--- src/rtl/interface_botoes_pkg.sv ---
`default_nettype none
// ============================================================================
// Module   : interface_botoes_pkg
// Brief    : Shared types, constants and cycle-count helpers for the button
//            input-conditioning stage (note FSM states, note count, code
//            width, debounce/repeat cycle counts, note priority encoder).
// Revision : 1.0 - initial release
// ============================================================================
package interface_botoes_pkg;

  localparam int NOTAS    = 12;
  localparam int CODIGO_W = 4;
  localparam int NAV      = 3;

  // Note FSM states; code 3 is never entered on purpose
  typedef enum logic [1:0] {
    OCIOSO        = 2'd0,
    TRAVADO       = 2'd1,
    ESPERA_SOLTAR = 2'd2
  } estado_t;

  // Stable time in clock cycles, never below one cycle
  function automatic int unsigned ciclos_debounce(input int unsigned clock_freq,
                                                  input int unsigned debounce_ms);
    int unsigned c;
    c = (clock_freq / 1000) * debounce_ms;
    if (c < 1) c = 1;
    return c;
  endfunction

  // Auto-repeat period in clock cycles, never below one cycle
  function automatic int unsigned ciclos_repeticao(input int unsigned clock_freq,
                                                   input int unsigned repeat_ms);
    int unsigned c;
    c = (clock_freq / 1000) * repeat_ms;
    if (c < 1) c = 1;
    return c;
  endfunction

  // Lowest pressed note index + 1, or 0 when nothing is pressed
  function automatic logic [CODIGO_W-1:0] codifica_nota(input logic [NOTAS-1:0] pressionadas);
    logic [CODIGO_W-1:0] codigo;
    codigo = '0;
    for (int i = NOTAS - 1; i >= 0; i--) begin
      if (pressionadas[i]) codigo = CODIGO_W'(i + 1);
    end
    return codigo;
  endfunction

endpackage
`default_nettype wire

--- src/rtl/interface_botoes_debouncer_botao.sv ---
`default_nettype none
// ============================================================================
// Module   : debouncer_botao
// Brief    : One active-low input channel: 2-FF synchroniser, stability
//            counter and debounced level. After reset the channel stays
//            "released" until the key has been seen released once, so a key
//            held through reset must be released and pressed again.
// Revision : 1.0 - initial release
// ============================================================================
module debouncer_botao #(
  parameter int unsigned N = 1
) (
  input  logic clock_i,
  input  logic reset_n_i,
  input  logic bruto_n_i,
  output logic nivel_n_o
);

  localparam int unsigned CNT_W = (N < 2) ? 1 : $clog2(N + 1);

  logic             sinc1_q;
  logic             sinc2_q;
  logic             estavel_q;
  logic             estavel_d;
  logic [CNT_W-1:0] cont_q;
  logic [CNT_W-1:0] cont_d;
  logic [1:0]       valido_q;
  logic             armado_q;
  logic             armado_d;

  // Counter advances only while the synchronised sample disagrees with the
  // stable level; the N-th consecutive disagreement adopts the new value
  always_comb begin
    cont_d    = '0;
    estavel_d = estavel_q;
    if (sinc2_q != estavel_q) begin
      if (cont_q == CNT_W'(N - 1)) begin
        estavel_d = sinc2_q;
        cont_d    = '0;
      end else begin
        cont_d = cont_q + CNT_W'(1);
      end
    end
  end

  // Arm once the pipeline carries real samples and the key is seen released
  always_comb begin
    armado_d = armado_q | (valido_q[1] & sinc2_q & estavel_q);
  end

  // Synchroniser, debounce state and arming flag
  always_ff @(posedge clock_i) begin
    if (!reset_n_i) begin
      sinc1_q   <= 1'b1;
      sinc2_q   <= 1'b1;
      estavel_q <= 1'b1;
      cont_q    <= '0;
      valido_q  <= 2'b00;
      armado_q  <= 1'b0;
    end else begin
      sinc1_q   <= bruto_n_i;
      sinc2_q   <= sinc1_q;
      estavel_q <= estavel_d;
      cont_q    <= cont_d;
      valido_q  <= {valido_q[0], 1'b1};
      armado_q  <= armado_d;
    end
  end

  assign nivel_n_o = estavel_q | ~armado_q;

endmodule
`default_nettype wire

--- src/rtl/interface_botoes.sv ---
`default_nettype none
// ============================================================================
// Module   : interface_botoes
// Brief    : Input conditioning ahead of the game core. Debounces 12 note
//            buttons and 3 navigation keys, latches one note code with a
//            release-before-next-note FSM and turns each navigation press
//            into a one-cycle active-low pulse.
//            Optional macro AUTO_REPEAT_EN: arrow keys held down re-pulse
//            every REPEAT_MS milliseconds.
// Revision : 1.0 - initial release
// ============================================================================
module interface_botoes
  import interface_botoes_pkg::*;
#(
  parameter int unsigned CLOCK_FREQ  = 50000000,
  parameter int unsigned DEBOUNCE_MS = 10,
  parameter int unsigned REPEAT_MS   = 300
) (
  input  logic                clock,
  input  logic                reset,
  input  logic [NOTAS-1:0]    botoes_n,
  input  logic                right_n,
  input  logic                left_n,
  input  logic                enter_n,
  output logic [CODIGO_W-1:0] botoes_encoded,
  output logic                nota_valida,
  output logic                right_arrow_pressed,
  output logic                left_arrow_pressed,
  output logic                enter_pressed,
  output logic [1:0]          db_estado
);

  localparam int unsigned N_DEB    = ciclos_debounce(CLOCK_FREQ, DEBOUNCE_MS);
  localparam int          CANAIS   = NOTAS + NAV;

  logic [CANAIS-1:0]   w_bruto_n;
  logic [CANAIS-1:0]   w_nivel_n;
  logic [NOTAS-1:0]    w_notas;
  logic [NAV-1:0]      w_nav_press;
  logic [CODIGO_W-1:0] w_codigo;
  logic [NAV-1:0]      w_repete;
  logic [NAV-1:0]      pulso_d;
  logic [NAV-1:0]      pulso_q;
  logic [NAV-1:0]      nav_ant_q;

  estado_t             estado_q;
  logic [CODIGO_W-1:0] codigo_q;
  logic [CODIGO_W-1:0] idx_q;
  logic                valida_q;

  // Channel order: notes in the low bits, then right, left, enter
  assign w_bruto_n = {enter_n, left_n, right_n, botoes_n};

  for (genvar c = 0; c < CANAIS; c++) begin : g_canal
    debouncer_botao #(
      .N(N_DEB)
    ) u_debouncer (
      .clock_i  (clock),
      .reset_n_i(reset),
      .bruto_n_i(w_bruto_n[c]),
      .nivel_n_o(w_nivel_n[c])
    );
  end

  assign w_notas     = ~w_nivel_n[NOTAS-1:0];
  assign w_nav_press = ~w_nivel_n[CANAIS-1:NOTAS];
  assign w_codigo    = codifica_nota(w_notas);

`ifdef AUTO_REPEAT_EN
  localparam int unsigned N_REP = ciclos_repeticao(CLOCK_FREQ, REPEAT_MS);
  localparam int unsigned REP_W = (N_REP < 2) ? 1 : $clog2(N_REP + 1);

  // Only the two arrows repeat; enter always pulses once per press
  for (genvar j = 0; j < 2; j++) begin : g_repeticao
    logic [REP_W-1:0] rep_q;
    logic [REP_W-1:0] rep_d;
    logic             dispara;

    // Count held cycles since the last pulse; clears on press edge and release
    always_comb begin
      rep_d   = '0;
      dispara = 1'b0;
      if (w_nav_press[j] && !nav_ant_q[j]) begin
        if (rep_q == REP_W'(N_REP - 1)) begin
          dispara = 1'b1;
        end else begin
          rep_d = rep_q + REP_W'(1);
        end
      end
    end

    // Repeat counter register
    always_ff @(posedge clock) begin
      if (!reset) begin
        rep_q <= '0;
      end else begin
        rep_q <= rep_d;
      end
    end

    assign w_repete[j] = dispara;
  end
  assign w_repete[2] = 1'b0;
`else
  logic unused_repeat_ms;
  assign unused_repeat_ms = |REPEAT_MS;
  assign w_repete         = '0;
`endif

  // Pulse low on a released-to-pressed transition (or a repeat tick)
  always_comb begin
    pulso_d = ~((w_nav_press & nav_ant_q) | w_repete);
  end

  // Navigation edge history and registered pulses
  always_ff @(posedge clock) begin
    if (!reset) begin
      nav_ant_q <= '1;
      pulso_q   <= '1;
    end else begin
      nav_ant_q <= ~w_nav_press;
      pulso_q   <= pulso_d;
    end
  end

  // Note FSM: latch lowest pressed note, hold it, demand full release
  always_ff @(posedge clock) begin
    if (!reset) begin
      estado_q <= OCIOSO;
      codigo_q <= '0;
      idx_q    <= '0;
      valida_q <= 1'b0;
    end else begin
      case (estado_q)
        OCIOSO: begin
          if (|w_notas) begin
            codigo_q <= w_codigo;
            idx_q    <= w_codigo - CODIGO_W'(1);
            valida_q <= 1'b1;
            estado_q <= TRAVADO;
          end
        end
        TRAVADO: begin
          if (!w_notas[idx_q]) begin
            codigo_q <= '0;
            valida_q <= 1'b0;
            estado_q <= (|w_notas) ? ESPERA_SOLTAR : OCIOSO;
          end
        end
        ESPERA_SOLTAR: begin
          if (!(|w_notas)) estado_q <= OCIOSO;
        end
        default: begin
          estado_q <= OCIOSO;
          codigo_q <= '0;
          valida_q <= 1'b0;
        end
      endcase
    end
  end

  assign botoes_encoded      = codigo_q;
  assign nota_valida         = valida_q;
  assign right_arrow_pressed = pulso_q[0];
  assign left_arrow_pressed  = pulso_q[1];
  assign enter_pressed       = pulso_q[2];
  assign db_estado           = estado_q;

endmodule
`default_nettype wire

--- config.mk ---
export PLATFORM = asap7
export DESIGN_NAME = interface_botoes
export DESIGN_NICKNAME = d
export VERILOG_FILES = /design/src/rtl/interface_botoes_pkg.sv /design/src/rtl/interface_botoes_debouncer_botao.sv /design/src/rtl/interface_botoes.sv
export SDC_FILE = /design/constraint.sdc
export NUM_CORES = 1
export LEC_CHECK = 0
export ABC_AREA = 0
export ABC_CLOCK_PERIOD_IN_PS = 280
export BUFFER_PORTS_ARGS = -buffer_cell BUFx2_ASAP7_75t_R
export CAP_MARGIN = 20
export CORE_MARGIN = 2.5
export CORE_UTILIZATION = 48
export CORNER = BC
export DETAILED_ROUTE_END_ITERATION = 8
export GPL_TIMING_DRIVEN = 0
export PLACE_DENSITY = 0.71
export SLEW_MARGIN = 20
export SYNTH_ARGS = -nofsm -noshare
export SYNTH_HDL_FRONTEND = slang
export SYNTH_HIERARCHICAL = 1
export SYNTH_MINIMUM_KEEP_SIZE = 0
export SYNTH_SLANG_ARGS = --single-unit
export TNS_END_PERCENT = 50
--- constraint.sdc ---
# times in ps, capacitances in fF
create_clock -name clock -period 280 [get_ports clock]
set_clock_uncertainty 20 [all_clocks]
set_input_delay 14 -clock clock [delete_from_list [all_inputs] [get_ports clock]]
set_output_delay 14 -clock clock [all_outputs]
set_load 2 [all_outputs]
# Word-level counts from Yosys, hierarchy flattened
# Index checks and enable logic that the tools add are counted.
# totals
regBits,392
in_bits,17
out_inout_bits,10
wordCells,335
# op_classes
addsub,16
n_lt_le_gt_ge,1
eq_ne,35
mux,40
bitwise_logic,97
reduce_logical,35
# op_table
cell,count
$add A19 B1 Y19 const B,15
$eq A19 B19 Y1 const B,15
$mux W4,14
$reduce_or A3 Y1,15
$not A1 Y1,32
$reduce_and A2 Y1,16
$and A1 B1 Y1,30
$or A1 B1 Y1,30
$mux W1,18
$ne A1 B1 Y1,15
$not A12 Y12,1
$pmux W4 S3,1
$reduce_or A12 Y1,1
$not A3 Y3,3
$mux W2,4
$ne A2 B2 Y1 const B,3
$pmux W2 S3,1
$reduce_and A3 Y1,2
$lt A4 B5 Y1 const B,1
$bmux W1 S4,1
$sub A4 B1 Y4 const B,1
$and A3 B3 Y3,1
$pmux W1 S3,1
$eq A2 B1 Y1 const B,1
2 further kinds,2

# Longest topological paths before layout
# Gate-level depths: netlist of the first run.
# depth
word_depth,17
ltp_mapped,8
ltp_nobuf,8

# Hierarchy
# The synthesis of the first run kept the hierarchy.
# by_module_without_submodules
mod,instances,cells_each,area_per_inst_um2,seq_area_each_um2
debouncer_botao,15,108,14.872,7.290
interface_botoes,1,125,14.522,4.957

# Worst setup path after synthesis of the first run
# Ideal clock, no wire load.
# synth_path
path_type,reg-to-reg
start,reg g_canal[0].u_debouncer.cont_q[0]
end,reg g_canal[0].u_debouncer.cont_q[15]
setup_time_ps,14.9
arrival_ps,206.7
t_required_ps,245.1
slack_ps,38.3
path_stages_with_launch,7
path_buffers,1
synth_period_minus_slack_ps,241.7
path_cell_list,DFFHQNx1 > OR5x1 > OR5x1 > BUFx3 > OR3x1 > XOR2x2 > AND2x4
# synth_via
elab_chain_len,2
# synth_lines
item,line,rtl
"start, declared",interface_botoes_debouncer_botao.sv:25,logic [CNT_W-1:0] cont_q;
"start signal, assigned",interface_botoes_debouncer_botao.sv:64,cont_q <= cont_d;
"parallel branches: the longest is 2 deep, another holds $add A19 B1 Y19",--,
# Several ways; the timed one is not identified.
# A chain may end at the register's enable or synchronous reset.

# Final worst setup path of the first run
# layout_path
start,reg g_canal[8].u_debouncer.estavel_q
end,reg idx_q[3]
# layout_via
elab_chain_len,12
# layout_lines
item,line,rtl
"start, declared",interface_botoes_debouncer_botao.sv:23,logic estavel_q;
"start signal, assigned",interface_botoes_debouncer_botao.sv:63,estavel_q <= estavel_d;
$or A1 B1 Y1 *,interface_botoes_debouncer_botao.sv:70,assign nivel_n_o = estavel_q | ~armado_q;
named net w_nivel_n[8],interface_botoes.sv:37,logic [CANAIS-1:0] w_nivel_n;
$not A12 Y12 *,interface_botoes.sv:65,assign w_notas = ~w_nivel_n[NOTAS-1:0];
$mux W4 (9 in a row),interface_botoes_pkg.sv:45,if (pressionadas[i]) codigo = CODIGO_W'(i + 1);
$sub A4 B1 Y4,interface_botoes.sv:138,idx_q <= w_codigo - CODIGO_W'(1);
"end signal, assigned",interface_botoes.sv:138,
"end, declared",interface_botoes.sv:48,logic [CODIGO_W-1:0] idx_q;
# The timed path passes the listed nets; every way through them passes the cells marked *.

==> results of run 1 <==
==> power groups by stage <==
stage	logic (mW)	clock network [mW]	registers [mW]
2_1_floorplan	0.0580	0	2.21
3_3_place_gp	0.0760	0	2.21
3_5_place_dp	0.0769	0	2.21
4_1_cts	0.105	1.60	2.15
5_1_grt	0.111	1.65	2.14
6_report	0.105	1.57	2.14
==> tightest hold or removal path, stage by stage <==
cell and delay (ps):
BUFx2 10, BUFx2 12, BUFx2 44
==> cell families (layout without fill, tap and decap cells) <==
kind of cell	count (synthesis)	count (layout)
xor+xnor	62	62
compound gates	92	92
buf+inv	162	318
simple gates	1037	1037
flops	392	392
==> cells in the mapped netlist, types with 9 or more instances <==
master,count,share of area
AND3x1,232,0.085
AOI21x1,16,0.0079
OA211x2,9,0.0044
AND3x2,30,0.013
DFFHQNx1,392,0.48
OR5x1,30,0.015
AND2x4,15,0.0092
OAI21x1,32,0.016
NOR2x1,17,0.0063
BUFx3,15,0.0055
AND4x1,16,0.0069
AND2x2,55,0.020
AO21x1,21,0.0077
BUFx2,31,0.0095
INVx1,115,0.021
OR3x1,172,0.063
OR4x1,77,0.033
NAND2x1,266,0.098
XOR2x2,60,0.041
OR2x2,124,0.046
==> cell type report <==
| class | instances | area, um2 |
|---|---|---|
| inverters | 115 | 5.030 |
| repair buffers | 119 | 8.675 |
| multi-input cells | 1191 | 114.5 |
| fillers | 2359 | 225.6 |
| plain buffers | 47 | 3.718 |
| flip-flops and latches | 392 | 114.3 |
| clock buffers | 32 | 8.398 |
| clock inverters | 5 | 0.3937 |
| well taps | 162 | 4.724 |
==> path summary, 6_finish.rpt <==
kind	from	endpoint	slack, ps	cells after the start
max	g_canal[8].u_debouncer/estavel_q	idx_q[3]	25	7
min	reset	g_canal[3].u_debouncer/valido_q[0]	2	3
max reg2reg	g_canal[8].u_debouncer/estavel_q	idx_q[3]	25	7
min reg2reg	g_canal[14].u_debouncer/sinc1_q	g_canal[14].u_debouncer/sinc2_q	8	1
==> layer usage <==
layer,track usage,vias to the layer above
M7,0,-
M3,0.1090,350
M5,0.01020,0
M1,-,6200
M6,0,0
M2,0.1319,7785
M4,0.009753,44
==> registers in the layout, indices dropped and copies added (netlist names) <==
register and count:
botoes_encoded 4, db_estado 2, g_canal.u_debouncer/armado_q 15, g_canal.u_debouncer/cont_q 285, g_canal.u_debouncer/estavel_q 15, g_canal.u_debouncer/sinc1_q 15
g_canal.u_debouncer/sinc2_q 15, g_canal.u_debouncer/valido_q 30, idx_q 4, nav_ant_q 3, nota_valida 1, pulso_q 3
==> per-stage QoR <==
stage                     power [mW]  instance area, um2  cells
final                          3.822               259.8   2063
after global routing           3.902               259.8   2063
after CTS                      3.848               259.8   2063
after detailed placement       2.291               244.2   1933
after floorplan                2.270               237.6   1745
after global placement         2.290               244.2   1933
==> timing repair <==
action / CTS / global route
hold buffers: 93 / 0
setup endpoints to repair: 0 / 0
hold endpoints to repair: 40 / 0
gates resized for setup: 0 / 0
setup buffers: 0 / 0
==> impl_metrics.csv, run 1 <==
group,metric,value,unit
synth,avgSynthCellArea,0.1362,um2
detailed_routing,m2Wirelength,1.482,mm
clock_tree,cts_made_buffers,21,
synth,netlist_area,237.6,um2
die,die_height,27.25,um
timing,min_period_over_period,0.9104,
detailed_routing,routed_wl,3.342,mm
timing,fmax,3923,MHz
detailed_routing,dr.pass1.iters,3,
clock_tree,cts_tree,"built",
timing,finalMaxSlewViolations,0,
timing,setup_tns,0,ps
critical_path,crit_fanout,7,
die,ioPinCount,27,
power_and_ir_drop,ir_drop,0.006130,V
timing,rsz0062_at_grt,"no",
synth,yosys_warnings,47,
synth,synth-simple-area-share,0.3971,
synth,synth_compound_area_frac,0.04314,
timing,min_period,254.9,ps
critical_path,critical_path.top_delay_family,"simple AND/OR/NAND/NOR gates",
synth,synthAdderAreaFrac,0,
detailed_routing,dr_total_vias,14380,
critical_path,critPathBufInv,0,
place,port_buffers,26,
global_routing,grt.overflow.total,0,
detailed_routing,drc,0,
global_routing,grt_pass1_vias,13590,
synth,synthXorXnorAreaFrac,0.04185,
power_and_ir_drop,leakage,166.9,nW
timing,setup_viol,0,
final_layout,postLayoutCoreUtil,0.5352,
global_routing,track_usage,0.05385,
synth,synth_comb_area_leader,"simple AND/OR/NAND/NOR gates",
detailed_routing,drt_iter0_drc,348,
run,drv_cap,0,
detailed_routing,vias_per_cell,6.970,
timing,whs,2.453,ps
critical_path,cp_cell_sequence,"NAND2x1 -> AND5x1 -> AND3x1 -> OR2x2 -> AND2x2 -> OR3x1 -> OA211x2",
timing,max_slew_margin,0.2559,
synth,ys_types,29,
clock_tree,ctsHtreeMaxLevel,1,
final_layout,syn_to_final_growth,9.339,%
die,die_x,27.25,um
power_and_ir_drop,power_frac_comb,0.027,
die,start_util,0.4895,
clock_tree,path_clk_slew,19,ps
detailed_routing,m3WireLength,1.616,mm
die,rows,81,
final_layout,layout_commonest_cell,"DFFHQNx1",
die,die_area,742.5,um2
die,core_area,485.4,um2
power_and_ir_drop,pwr-share-clk,0.412,
clock_tree,clk-insertion-delay-late,71,ps
critical_path,start_kind,"flop",
critical_path,cp-end-kind,"flop",
final_layout,final_cell_mix,"DFFHQNx1 (392), NAND2x1 (266), AND3x1 (232), OR3x1 (172), BUFx2 (154)",
clock_tree,clock-sinks,392,
synth,syn_nets,1762,
synth,synth_seq_cells,392,
outcome,status,"completed",
critical_path,crit_type,"reg2reg",
detailed_routing,routedWlPerCell,1.620,um
power_and_ir_drop,power_switching,790.6,uW
final_layout,drive_gt1_frac,0.2667,
timing,setup_slack,25.08,ps
global_routing,grt_max_degree,63,
synth,synthFlopType,"DFFHQNx1",
clock_tree,cts.path.max_buffers,3,
clock_tree,cts_root_buf,"BUFx8",
timing,tightestPinTransition,238.1,ps
final_layout,num_antenna_cells,0,
power_and_ir_drop,seqPwrFrac,0.561,
place,place.gp.congestion,0.5137,
worst_hold_path,hold_class,"in2reg",
critical_path,cp_slowest_cell,"DFFHQNx1",
detailed_routing,ant_nets,0,
critical_path,max_stage_delay,50,ps
synth,async_reset_ff_frac,0,
detailed_routing,route.m4.wl,162,um
timing,hold_viol_final,0,
synth,synth_cells,1745,
synth,yosysSeqAreaShare,0.4811,
power_and_ir_drop,p_per_area,14710,mW/mm2
final_layout,fin_nets,1904,
place,place_ws,18.94,ps
place,dp_hpwl,2.317,mm
critical_path,critical_path_arrival,292,ps
detailed_routing,highest_layer,"M5",
global_routing,grt_pass1_wl,5.771,mm
power_and_ir_drop,power_switching_share,0.2069,
critical_path,required,317,ps
power_and_ir_drop,internal-power,3.031,mW
(Power assumes the default switching activity.)
==> inputs of run 2 (changes only) <==
- CELL_PAD_IN_SITES_DETAIL_PLACEMENT: not set -> 1
- CELL_PAD_IN_SITES_GLOBAL_PLACEMENT: not set -> 1
- PLACE_DENSITY: 0.71 -> 0.82
==> impl_metrics.csv, run 2 (synthesis gave the netlist of run 1 again) <==
group,metric,value,unit
critical_path,required,319,ps
detailed_routing,ant_nets,0,
worst_hold_path,hold_class,"in2reg",
critical_path,cp_cell_sequence,"NAND2x1 -> AND4x1 -> AND3x1 -> OR2x2 -> AND2x2 -> OR3x1 -> OA211x2",
power_and_ir_drop,power_switching_share,0.2118,
timing,tightestPinTransition,55.48,ps
critical_path,cp-end-kind,"flop",
clock_tree,path_clk_slew,14,ps
run,drv_cap,0,
clock_tree,cts_root_buf,"BUFx8",
final_layout,num_antenna_cells,0,
final_layout,drive_gt1_frac,0.2690,
global_routing,grt_max_degree,63,
timing,min_period,257.2,ps
timing,hold_viol_final,0,
place,port_buffers,26,
timing,setup_tns,0,ps
critical_path,critical_path_arrival,296,ps
timing,setup_viol,0,
timing,min_period_over_period,0.9185,
final_layout,largestRegisters,"g_canal.u_debouncer/cont_q: 285 flops, g_canal.u_debouncer/valido_q: 30 flops",
timing,max_slew_margin,0.8266,
clock_tree,clk-insertion-delay-late,71,ps
power_and_ir_drop,ir_drop,0.005902,V
die,die_height,27.25,um
final_layout,regMostFlops,"g_canal.u_debouncer/cont_q",
clock_tree,ctsHtreeMaxLevel,1,
clock_tree,cts_tree,"built",
final_layout,layout.cells.non_filler,2069,
final_layout,postLayoutCoreUtil,0.5374,
detailed_routing,m3WireLength,1.896,mm
detailed_routing,routed_wl,3.716,mm
die,ioPinCount,27,
power_and_ir_drop,power_frac_comb,0.028,
global_routing,track_usage,0.05983,
final_layout,final_cell_mix,"DFFHQNx1 (392), NAND2x1 (266), AND3x1 (232), OR3x1 (172), BUFx2 (158)",
detailed_routing,dr_total_vias,14570,
power_and_ir_drop,p_per_area,14750,mW/mm2
die,start_util,0.4895,
global_routing,grt_pass1_wl,6.385,mm
clock_tree,cts_setup_buffers,0,
global_routing,grt_pass1_vias,14770,
clock_tree,cts.path.max_buffers,3,
clock_tree,cts_resized,0,
detailed_routing,drc,0,
power_and_ir_drop,internal-power,3.033,mW
timing,fmax,3888,MHz
detailed_routing,vias_per_cell,7.043,
critical_path,crit_type,"reg2reg",
detailed_routing,m2Wirelength,1.594,mm
power_and_ir_drop,seqPwrFrac,0.557,
final_layout,syn_to_final_growth,9.781,%
final_layout,fin_nets,1910,
final_layout,layout_commonest_cell,"DFFHQNx1",
die,rows,81,
detailed_routing,route.m4.wl,159,um
power_and_ir_drop,pwr-share-clk,0.415,
clock_tree,clock-sinks,392,
outcome,status,"completed",
place,place.gp.congestion,0.5287,
timing,finalMaxSlewViolations,0,
place,dp_cells,1933,
timing,rsz0062_at_grt,"no",
detailed_routing,highest_layer,"M5",
clock_tree,hold_buffers,93,
critical_path,max_stage_delay,49,ps
timing,whs,5.110,ps
die,die_area,742.5,um2
final_layout,largest_register_ffs,285,
die,die_x,27.25,um
global_routing,grt.overflow.total,0,
critical_path,crit_fanout,7,
detailed_routing,routedWlPerCell,1.796,um
place,dp_hpwl,2.580,mm
detailed_routing,dr.pass1.iters,4,
clock_tree,cts_made_buffers,21,
power_and_ir_drop,leakage,167.8,nW
detailed_routing,drt_iter0_drc,296,
die,core_area,485.4,um2
power_and_ir_drop,power_switching,815.3,uW
critical_path,start_kind,"flop",
critical_path,cp_slowest_cell,"DFFHQNx1",
run 2: final timing paths:
check | startpoint | slack (ps) | end | cells after the start
hold / removal | reset | 5 | g_canal[6].u_debouncer/sinc2_q | 8
hold reg to reg | g_canal[2].u_debouncer/sinc1_q | 8 | g_canal[2].u_debouncer/sinc2_q | 1
setup reg to reg | g_canal[6].u_debouncer/estavel_q | 23 | idx_q[3] | 7
setup / recovery | g_canal[6].u_debouncer/estavel_q | 23 | idx_q[3] | 7
run 2: final cells by class:
type	instances	area (um2)
clock inverters	5	0.5395
repair buffers	125	9.608
flip-flops and latches	392	114.3
fillers	3159	224.5
plain buffers	47	3.718
clock buffers	32	8.369
inverters	115	5.030
well taps	162	4.724
multi-input cells	1191	114.5
run 2: worst max-delay path, delay by kind of cell, from the launching register on:
kind / cells / cell delay [ps]
AND/OR/NAND/NOR: 6 / 154
flip-flops: 1 / 49
AO/OA/AOI/OAI: 1 / 19
run 2: per-layer routing:
| layer | vias to the layer above | GRT usage |
|---|---|---|
| M1 | 6212 | - |
| M2 | 8030 | 0.1368 |
| M3 | 287 | 0.1306 |
| M4 | 43 | 0.01205 |
| M5 | 0 | 0.008368 |
| M6 | 0 | 0 |
| M7 | - | 0 |
run 2: stage by stage:
step           worst slack, ps  cell area [um2]  power (mW)
2_1_floorplan            38.34            237.6       2.270
3_3_place_gp             8.819            244.2       2.291
3_5_place_dp             10.39            244.2       2.293
4_1_cts                  23.03            259.9       3.872
5_1_grt                  17.34            260.8       3.929
6_report                 22.82            260.8       3.848
run 2: power by group through the flow:
stage | clock network, mW | logic (mW) | registers, mW
after detailed placement | 0 | 0.0779 | 2.21
after global placement | 0 | 0.0767 | 2.21
after global routing | 1.67 | 0.115 | 2.14
after floorplan | 0 | 0.0580 | 2.21
after CTS | 1.62 | 0.106 | 2.15
final | 1.60 | 0.109 | 2.14
==> inputs of run 3 (changes only) <==
- SYNTH_HIERARCHICAL: 1 -> not set
- SYNTH_MINIMUM_KEEP_SIZE: 0 -> not set
==> impl_metrics.csv, run 3 <==
group,metric,value,unit
final_layout,seqCellArea,106.3,um2
synth,synth_common_cells,"DFFHQNx1 (364), AND3x1 (252), NAND2x1 (216)",
timing,finalMaxSlewViolations,0,
synth,ys_types,33,
place,dp_hpwl,2.599,mm
place,place.gp.congestion,0.5343,
clock_tree,cts_root_buf,"BUFx8",
final_layout,fin_nets,1817,
global_routing,track_usage,0.06276,
die,core_area,458.4,um2
place,port_buffers,26,
die,start_util,0.4866,
die,die_x,26.56,um
critical_path,start_kind,"flop",
critical_path,crit_fanout,5,
final_layout,layout_commonest_cell,"DFFHQNx1",
critical_path,cp-end-kind,"flop",
timing,max_slew_margin,0.8352,
global_routing,grt_pass1_vias,13900,
timing,setup_tns,0,ps
critical_path,cp_slowest_cell,"DFFHQNx2",
timing,setup_viol,0,
critical_path,required,321,ps
critical_path,crit_type,"reg2reg",
synth,synthFlopType,"DFFHQNx1",
critical_path,crit_top_cell,"OR5x1",
die,die_height,26.56,um
global_routing,m4_usage,0.01123,
detailed_routing,routedWlPerCell,1.942,um
final_layout,multi_input_area,110.0,um2
place,placedInstanceArea,229.6,um2
timing,tightestPinTransition,52.75,ps
timing,min_period,279.7,ps
timing,whs,3.366,ps
critical_path,cp_cell_sequence,"OR5x2 -> OR5x1 -> OR5x1 -> OR3x1 -> XOR2x2 -> AND2x2",
place,dp_cells,1798,
detailed_routing,drt_iter0_drc,361,
clock_tree,clk-insertion-delay-late,71,ps
synth,yosysMostFrequentCell,"DFFHQNx1",
synth,synth_top_cell_by_area,"DFFHQNx1",
power_and_ir_drop,p_per_area,14350,mW/mm2
timing,fmax,3576,MHz
critical_path,critical_path_arrival,320,ps
power_and_ir_drop,ir_drop,0.008627,V
die,die_area,705.3,um2
detailed_routing,vias_per_cell,7.238,
synth,synth_area_leaders,"DFFHQNx1 (48%), AND3x1 (9.9%), NAND2x1 (8.5%), XOR2x2 (4.8%), OR3x1 (4.3%)",
synth,avgSynthCellArea,0.1382,um2
synth,synth_seq_cells,364,
power_and_ir_drop,leakage,162.2,nW
clock_tree,cts_tree,"built",
global_routing,m3_usage,0.1410,
synth,synth_cells,1614,
die,rows,79,
synth,netlist_area,223.1,um2
detailed_routing,dr.pass1.iters,4,
synth,yosysSeqAreaShare,0.4758,
outcome,status,"completed",
synth,syn_nets,1631,
final_layout,regMostFlops,"g_canal.u_debouncer.cont_q",
synth,yosysTopAreaCellShare,0.4758,
power_and_ir_drop,p_total,3.577,mW
critical_path,max_stage_delay,48,ps
detailed_routing,drc,0,
final_layout,layout.cells.non_filler,1971,
clock_tree,cts.path.max_buffers,3,
synth,async_reset_ff_frac,0,
worst_hold_path,hold_class,"in2reg",
global_routing,gr-max-usage-layer,"M3",
detailed_routing,ant_nets,0,
clock_tree,path_clk_slew,14,ps
clock_tree,clock-sinks,364,
clock_tree,ctsHtreeMaxLevel,1,
synth,yosys_warnings,1,
global_routing,grt_pass1_wl,6.277,mm
timing,min_period_over_period,0.9988,
die,ioPinCount,27,
detailed_routing,routed_wl,3.827,mm
detailed_routing,dr_total_vias,14270,
final_layout,fin_area,249.3,um2
final_layout,largest_register_ffs,285,
global_routing,grt.overflow.total,0,
final_layout,final_cell_mix,"DFFHQNx1 (350), AND3x1 (252), NAND2x1 (216), BUFx2 (161), OR3x1 (110)",
global_routing,use_m2,0.1398,
clock_tree,cts_made_buffers,20,
timing,hold_viol_final,0,
final_layout,fillers,2941,
final_layout,syn_to_final_growth,11.77,%
timing,rsz0062_at_grt,"yes",
global_routing,grt_max_degree,26,
final_layout,num_antenna_cells,0,
run,drv_cap,0,
final_layout,drive_gt1_frac,0.3028,
==> run 3: worst paths after layout <==
kind	endpoint	slack [ps]	cells after the start	start
max reg2reg	g_canal[7].u_debouncer.cont_q[18]	0.3	6	g_canal[7].u_debouncer.cont_q[0]
min reg2reg	g_canal[10].u_debouncer.sinc2_q	8	1	g_canal[10].u_debouncer.sinc1_q
min	g_canal[12].u_debouncer.sinc1_q	3	7	right_n
max	g_canal[7].u_debouncer.cont_q[18]	0.3	6	g_canal[7].u_debouncer.cont_q[0]
==> run 3: timing repair <==
item | CTS | global route
hold endpoints to repair | 70 | 0
pin swaps | 9 | 22
resized for setup | 12 | 16
setup buffers | 9 | 34
setup endpoints to repair | 14 | 15
hold buffers | 95 | 0
==> run 3: worst max-delay path, delay by kind of cell (launching register included) <==
family / cells / cell delay (ps)
XOR/XNOR: 1 / 25
flip-flops: 1 / 48
AND/OR/NAND/NOR: 5 / 176
==> run 3: logic make-up (layout without fill, tap and decap cells) <==
group,Yosys count,in the layout,share of synthesized area
AO/OA/AOI/OAI,116,116,0.06216
AND/OR/NAND/NOR,918,918,0.3746
buffers and inverters,139,338,0.03209
XOR/XNOR,77,77,0.05536
flip-flops,364,364,0.4758
==> run 3: routing by layer <==
metal	wire length (um)	part of all wire
M4	154	0.040
M5	64	0.017
M2	1547	0.40
M7	0	0
M6	0	0
M3	2061	0.54
==> run 3: per-stage QoR <==
| stage | setup WS (ps) | utilization |
|---|---|---|
| 2_1_floorplan | -1.271 | - |
| 3_5_place_dp | -14.05 | 0.5008 |
| 4_1_cts | -8.341 | 0.5369 |
| 3_3_place_gp | -12.77 | 0.5008 |
| 6_report | 0.3366 | 0.5439 |
| 5_1_grt | -5.257 | 0.5439 |
==> run 3: report_power, final <==
part	total (mW)	switching, mW	internal, mW
registers	1.99	0.0141	1.97
clock network	1.48	0.710	0.775
logic	0.107	0.0506	0.0559
==> run 3: cell type report <==
| type | count | area share |
|---|---|---|
| clock inverter | 6 | 0.004386 |
| tap | 158 | 0.01848 |
| timing repair buffer | 164 | 0.05046 |
| multi-input combinational | 1111 | 0.4411 |
| inverter | 102 | 0.01789 |
| sequential | 364 | 0.4265 |
| clock buffer | 29 | 0.03035 |
| buffer | 37 | 0.01082 |
